$ cat config.mk
export PLATFORM = ihp-sg13g2
export DESIGN_NAME = switch_debouncer
export DESIGN_NICKNAME = d
export VERILOG_FILES = /design/src/rtl/db_pkg.sv /design/src/rtl/bit_sync2.sv /design/src/rtl/switch_debouncer.sv
export SDC_FILE = /design/constraint.sdc
export NUM_CORES = 1
export LEC_CHECK = 0
export BUFFER_PORTS_ARGS = -buffer_cell sg13g2_buf_2
export CORE_MARGIN = 20
export CORE_UTILIZATION = 59
export CTS_BUF_LIST = sg13g2_buf_8
export DETAILED_ROUTE_END_ITERATION = 8
export PLACE_DENSITY = 0.94
export SKIP_LAST_GASP = 1
export SYNTH_ARGS = -nofsm -noshare
export SYNTH_HDL_FRONTEND = slang
export SYNTH_HIERARCHICAL = 1
export SYNTH_SLANG_ARGS = --single-unit
$ cat constraint.sdc
create_clock -name clock -period 1.3 [get_ports clock]
set_input_delay 0.13 -clock clock [delete_from_list [all_inputs] [get_ports clock]]
set_output_delay 0.13 -clock clock [all_outputs]
set_load 0.05 [all_outputs]
$ cat src/rtl/db_pkg.sv
// Shared definitions for the switch debouncer: FSM state encodings and
// default timing constants.
package db_pkg;

   typedef enum logic [1:0] {
      STABLE_LOW  = 2'd0,
      PEND_HIGH   = 2'd1,
      STABLE_HIGH = 2'd2,
      PEND_LOW    = 2'd3
   } db_state_t;

   // 1 ms of stability at a 50 MHz clock.
   localparam int DEFAULT_STABLE_CYCLES = 50000;
   localparam int DEFAULT_CNT_W         = 16;

   localparam int PRESS_W = 8;

endpackage

$ cat src/rtl/bit_sync2.sv
// Two-flop synchronizer for a single asynchronous level; output resets to 0.
module bit_sync2 (
   input  logic clock,
   input  logic reset,
   input  logic d,
   output logic q
);

   logic meta_q;
   logic sync_q;

   always_ff @(posedge clock or posedge reset) begin
      if (reset) begin
         meta_q <= 1'b0;
         sync_q <= 1'b0;
      end else begin
         meta_q <= d;
         sync_q <= meta_q;
      end
   end

   assign q = sync_q;

endmodule

$ cat src/rtl/switch_debouncer.sv
// Debounces a raw switch level: a new level is accepted only after
// STABLE_CYCLES consecutive identical synchronized samples.
module switch_debouncer
   import db_pkg::*;
#(
   parameter int STABLE_CYCLES = DEFAULT_STABLE_CYCLES,
   parameter int CNT_W         = DEFAULT_CNT_W
) (
   input  logic               clock,
   input  logic               reset,
   input  logic               sw_in,
   input  logic               count_clear,
   output logic               sw_level,
   output logic               rise_pulse,
   output logic               fall_pulse,
   output logic [PRESS_W-1:0] press_count
);

   localparam logic [CNT_W-1:0] CNT_ONE  = CNT_W'(1);
   localparam logic [CNT_W-1:0] CNT_LAST = CNT_W'(STABLE_CYCLES - 1);

   logic sw_sync;

   db_state_t          state_q, state_d;
   logic [CNT_W-1:0]   cnt_q, cnt_d;
   logic               level_q, level_d;
   logic               rise_q, rise_d;
   logic               fall_q, fall_d;
   logic [PRESS_W-1:0] press_q, press_d;

   bit_sync2 u_sw_sync (
      .clock (clock),
      .reset (reset),
      .d     (sw_in),
      .q     (sw_sync)
   );

   always_ff @(posedge clock or posedge reset) begin
      if (reset) begin
         state_q <= STABLE_LOW;
         cnt_q   <= '0;
         level_q <= 1'b0;
         rise_q  <= 1'b0;
         fall_q  <= 1'b0;
         press_q <= '0;
      end else begin
         state_q <= state_d;
         cnt_q   <= cnt_d;
         level_q <= level_d;
         rise_q  <= rise_d;
         fall_q  <= fall_d;
         press_q <= press_d;
      end
   end

   // The entering sample counts as the first, so acceptance happens on the
   // sample that finds the counter already at STABLE_CYCLES-1.
   always_comb begin
      state_d = state_q;
      cnt_d   = cnt_q;
      level_d = level_q;
      rise_d  = 1'b0;
      fall_d  = 1'b0;
      case (state_q)
         STABLE_LOW: begin
            cnt_d = '0;
            if (sw_sync) begin
               state_d = PEND_HIGH;
               cnt_d   = CNT_ONE;
            end
         end
         PEND_HIGH: begin
            if (!sw_sync) begin
               state_d = STABLE_LOW;
               cnt_d   = '0;
            end else if (cnt_q == CNT_LAST) begin
               state_d = STABLE_HIGH;
               cnt_d   = '0;
               level_d = 1'b1;
               rise_d  = 1'b1;
            end else begin
               cnt_d = cnt_q + CNT_ONE;
            end
         end
         STABLE_HIGH: begin
            cnt_d = '0;
            if (!sw_sync) begin
               state_d = PEND_LOW;
               cnt_d   = CNT_ONE;
            end
         end
         PEND_LOW: begin
            if (sw_sync) begin
               state_d = STABLE_HIGH;
               cnt_d   = '0;
            end else if (cnt_q == CNT_LAST) begin
               state_d = STABLE_LOW;
               cnt_d   = '0;
               level_d = 1'b0;
               fall_d  = 1'b1;
            end else begin
               cnt_d = cnt_q + CNT_ONE;
            end
         end
         default: begin
            state_d = STABLE_LOW;
            cnt_d   = '0;
            level_d = 1'b0;
         end
      endcase
   end

   // Counts the registered rise pulse; a clear in the same cycle wins.
   always_comb begin
      press_d = press_q;
      if (count_clear) begin
         press_d = '0;
      end else if (rise_q) begin
         press_d = press_q + PRESS_W'(1);
      end
   end

   assign sw_level    = level_q;
   assign rise_pulse  = rise_q;
   assign fall_pulse  = fall_q;
   assign press_count = press_q;

endmodule

==> flow_summary.json <==
{
  "outcome": "complete, no violations",
  "route.detailed.wl_per_inst_um": 23.3,
  "totalNegativeSetupSlack_ns": 0,
  "cts_max_level": 3,
  "antenna_cells": 0,
  "postSynthRegisterBits": 31,
  "post-dp-hpwl_um": 2820,
  "std_cell_rows": 16,
  "num-nets-final": 167,
  "drv_fanout": 0,
  "dieArea_um2": 11200,
  "clock_tree_from_tritoncts": "built",
  "synth_simple_gate_area_share_pct": 21.7,
  "finish.instance_area_um2": 2900,
  "cts_hold_repair.buffers": 0,
  "start_util_pct": 64.5,
  "measured_slew_at_the_worst_slew_check_pin_ns": 0.268,
  "cts_buffers": 9,
  "largest_area_contributor_in_the_synthesized_netlist": "dfrbpq_1",
  "grt_util_all_layers_pct": 5.49,
  "grt-ovfl-total": 0,
  "final_min_period_over_clock_period_pct": 89.4,
  "clock_latency_ns": 0.16,
  "drtPass1Iterations": 4,
  "worstSetupStartpointType": "flop",
  "hold_end": "u_sw_sync/meta_q",
  "port_buffers": 14,
  "first_global_vias": 1045,
  "synthFlopType": "dfrbpq_1",
  "post_cts_repair_timing_setup_buffer_count": 0,
  "synth_top_area_share_pct": 59.6,
  "postSynthAreaPerCell_um2": 19.2,
  "setup.worst_path.class": "flop to flop",
  "most_used_cell_cp": "and4_1",
  "count_of_synthesis_stage_warnings_from_yosys": 4,
  "hold_path_startpoint": "sw_in",
  "dpl_cell_area_um2": 2680,
  "drcViolationCount": 0,
  "vdd.ir_drop.worst_mv": 3.42,
  "cell_family_contributing_the_most_delay_on_the_critical_path": "simple AND/OR/NAND/NOR gates",
  "hold_path.class": "input pin to flop",
  "cp.arrival_ns": 1.20,
  "fin_worst_skew_ns": 0.00271,
  "die_width_um": 106,
  "layout-area-overhead-vs-synth_pct": 14.0,
  "clock_sinks": 31,
  "routed-via-count": 972,
  "cap_violations": 0,
  "buffer_cell_driving_the_clock_tree_root": "buf_8",
  "ys_seq_area_share_pct": 59.6,
  "clk_transition_reported_paths_ns": 0.03,
  "tap-cell-count": 0,
  "synthesized_area_um2": 2550,
  "cts-resized-gates": 0,
  "die_h_um": 106,
  "critical_path.n_buffers_inverters": 0,
  "slowest_stage": "dfrbpq_1",
  "routed_wl_um": 3770,
  "first_pass_grt_wire_length_um": 6320,
  "dominant_cell_by_count_in_the_synthesized_netlist": "dfrbpq_1",
  "synth.distinct_cells": 20,
  "pin_count_of_the_biggest_net_entering_global_routing": 9,
  "cell_count_after_synthesis": 133,
  "number_of_top_level_pins": 15,
  "timing.slew.headroom_pct": 89.3,
  "p_leak_nw": 81.8,
  "setup.worst_path.end_class": "flop",
  "grt_setup_unrepaired": "no",
  "initialDrtViolationCount": 53,
  "crit_chain": "and4_1 > and4_1 > nand4_1 > xor2_1 > nor2_1",
  "placeableCoreArea_um2": 3950,
  "setup-violations-final": 0,
  "reg2reg_to": "cnt_q[11]",
  "fmax_ghz": 0.861,
  "drive_above_1_share_pct": 16.0,
  "synth-compound-area-share_pct": 1.14,
  "initial_antenna_violation_count": 0,
  "weighted_congestion_at_the_end_of_routability_driven_global_placement": 0.489,
  "ant_nets": 0,
  "critical_path.max_stage_delay_ns": 0.24,
  "synth_top_cells_by_count": "dfrbpq_1 (31), nor2_1 (27), xor2_1 (14)",
  "synth_nets": 137,
  "rrSetupSlack_ns": 0.14,
  "crit_fanout": 6,
  "finalHoldViolations": 0,
  "timing.hold.ws_ns": 0.0558,
  "clock_tree.buffer_depth": 2,
  "synthTopCellsByArea": "dfrbpq_1 (60%), xor2_1 (8.0%), nor2_1 (7.7%), xnor2_1 (5.7%), nand2_1 (3.4%)",
  "hold-path-cell-count": 1,
  "report.final.slew_viol_count": 0,
  "cp.required_ns": 1.34,
  "yosys.area_share.xor_xnor_pct": 13.7,
  "final.min_clock_period_ns": 1.16,
  "reg2regPathDepth": 5,
  "pwr_density_cell_nw_per_um2": 722,
  "viasPerCell": 6.00,
  "worst_r2r_startpoint": "cnt_q[0]",
  "mux_contribution_to_synthesized_area_pct": 0,
  "synth_comb_area_leader": "simple AND/OR/NAND/NOR gates"
}
==> flip-flops by register name, summed over array words and instances (netlist names) <==
| register | cells |
|---|---|
| cnt_q | 16 |
| press_count | 8 |
| state_q | 2 |
| fall_pulse | 1 |
| u_sw_sync/meta_q | 1 |
| u_sw_sync/q | 1 |
| rise_pulse | 1 |
| sw_level | 1 |
==> report_power, final <==
| group | switching, mW | internal, mW |
|---|---|---|
| registers | 0.00593 | 1.30 |
| logic | 0.0217 | 0.00883 |
| clock network | 0.253 | 0.508 |
| total | 0.280 | 1.81 |
==> per-stage QoR <==
step                setup slack, ns  instances  power (mW)  util, %
finish                        0.138        162        2.09     73.5
global route                 0.0147        162        2.15     73.5
CTS                          0.0939        162        2.10     73.3
detailed placement            0.109        152        1.34     67.8
global placement              0.207        152        1.34     67.8
floorplan                     0.122        133        1.33        -
==> cells in the final DEF, fill, tap and decap left out, types with 6 or more instances in the layout <==
cell type / Yosys / layout
buf_8: 2 / 9
xnor2_1: 10 / 10
nand4_1: 7 / 7
nand2_1: 12 / 12
xor2_1: 14 / 14
nor2_1: 27 / 27
dfrbpq_1: 31 / 31
buf_1: 0 / 7
buf_2: 0 / 14
inv_1: 8 / 9
nand3_1: 6 / 6
==> cells by family (layout without fill, tap and decap cells) <==
group                  after synthesis  after routing
AO/OA/AOI/OAI                        3              3
XOR/XNOR                            24             24
buffers and inverters               11             40
flip-flops                          31             31
AND/OR/NAND/NOR                     64             64
==> worst max-delay path by stage <==
stage | from | to | slack [ns] | cells past startpoint
after detailed placement | rise_pulse | press_count[7] | 0.11 | 5
final | cnt_q[0] | cnt_q[11] | 0.14 | 5
after CTS | rise_pulse | press_count[7] | 0.09 | 5
after floorplan | rise_pulse | press_count[7] | 0.12 | 5
after global placement | cnt_q[0] | sw_level | 0.21 | 5
after global routing | cnt_q[0] | sw_level | 0.01 | 5
==> final cells by class <==
class,instances,area (um^2)
clock buffer,9,212
clock inverter,1,5.44
fill,169,1050
inverter,9,50.8
multi-input combinational,91,938
sequential,31,1520
timing repair buffer,21,178
==> per-layer routing <==
layer / GRT usage (%) / vias up / wire length (um)
Metal5: 0 / - / 0
Metal2: 15.5 / 433 / 2210
Metal4: 0.177 / 0 / 90
Metal3: 7.40 / 18 / 1470
Metal1: - / 521 / -
(Power assumes the default switching activity.)
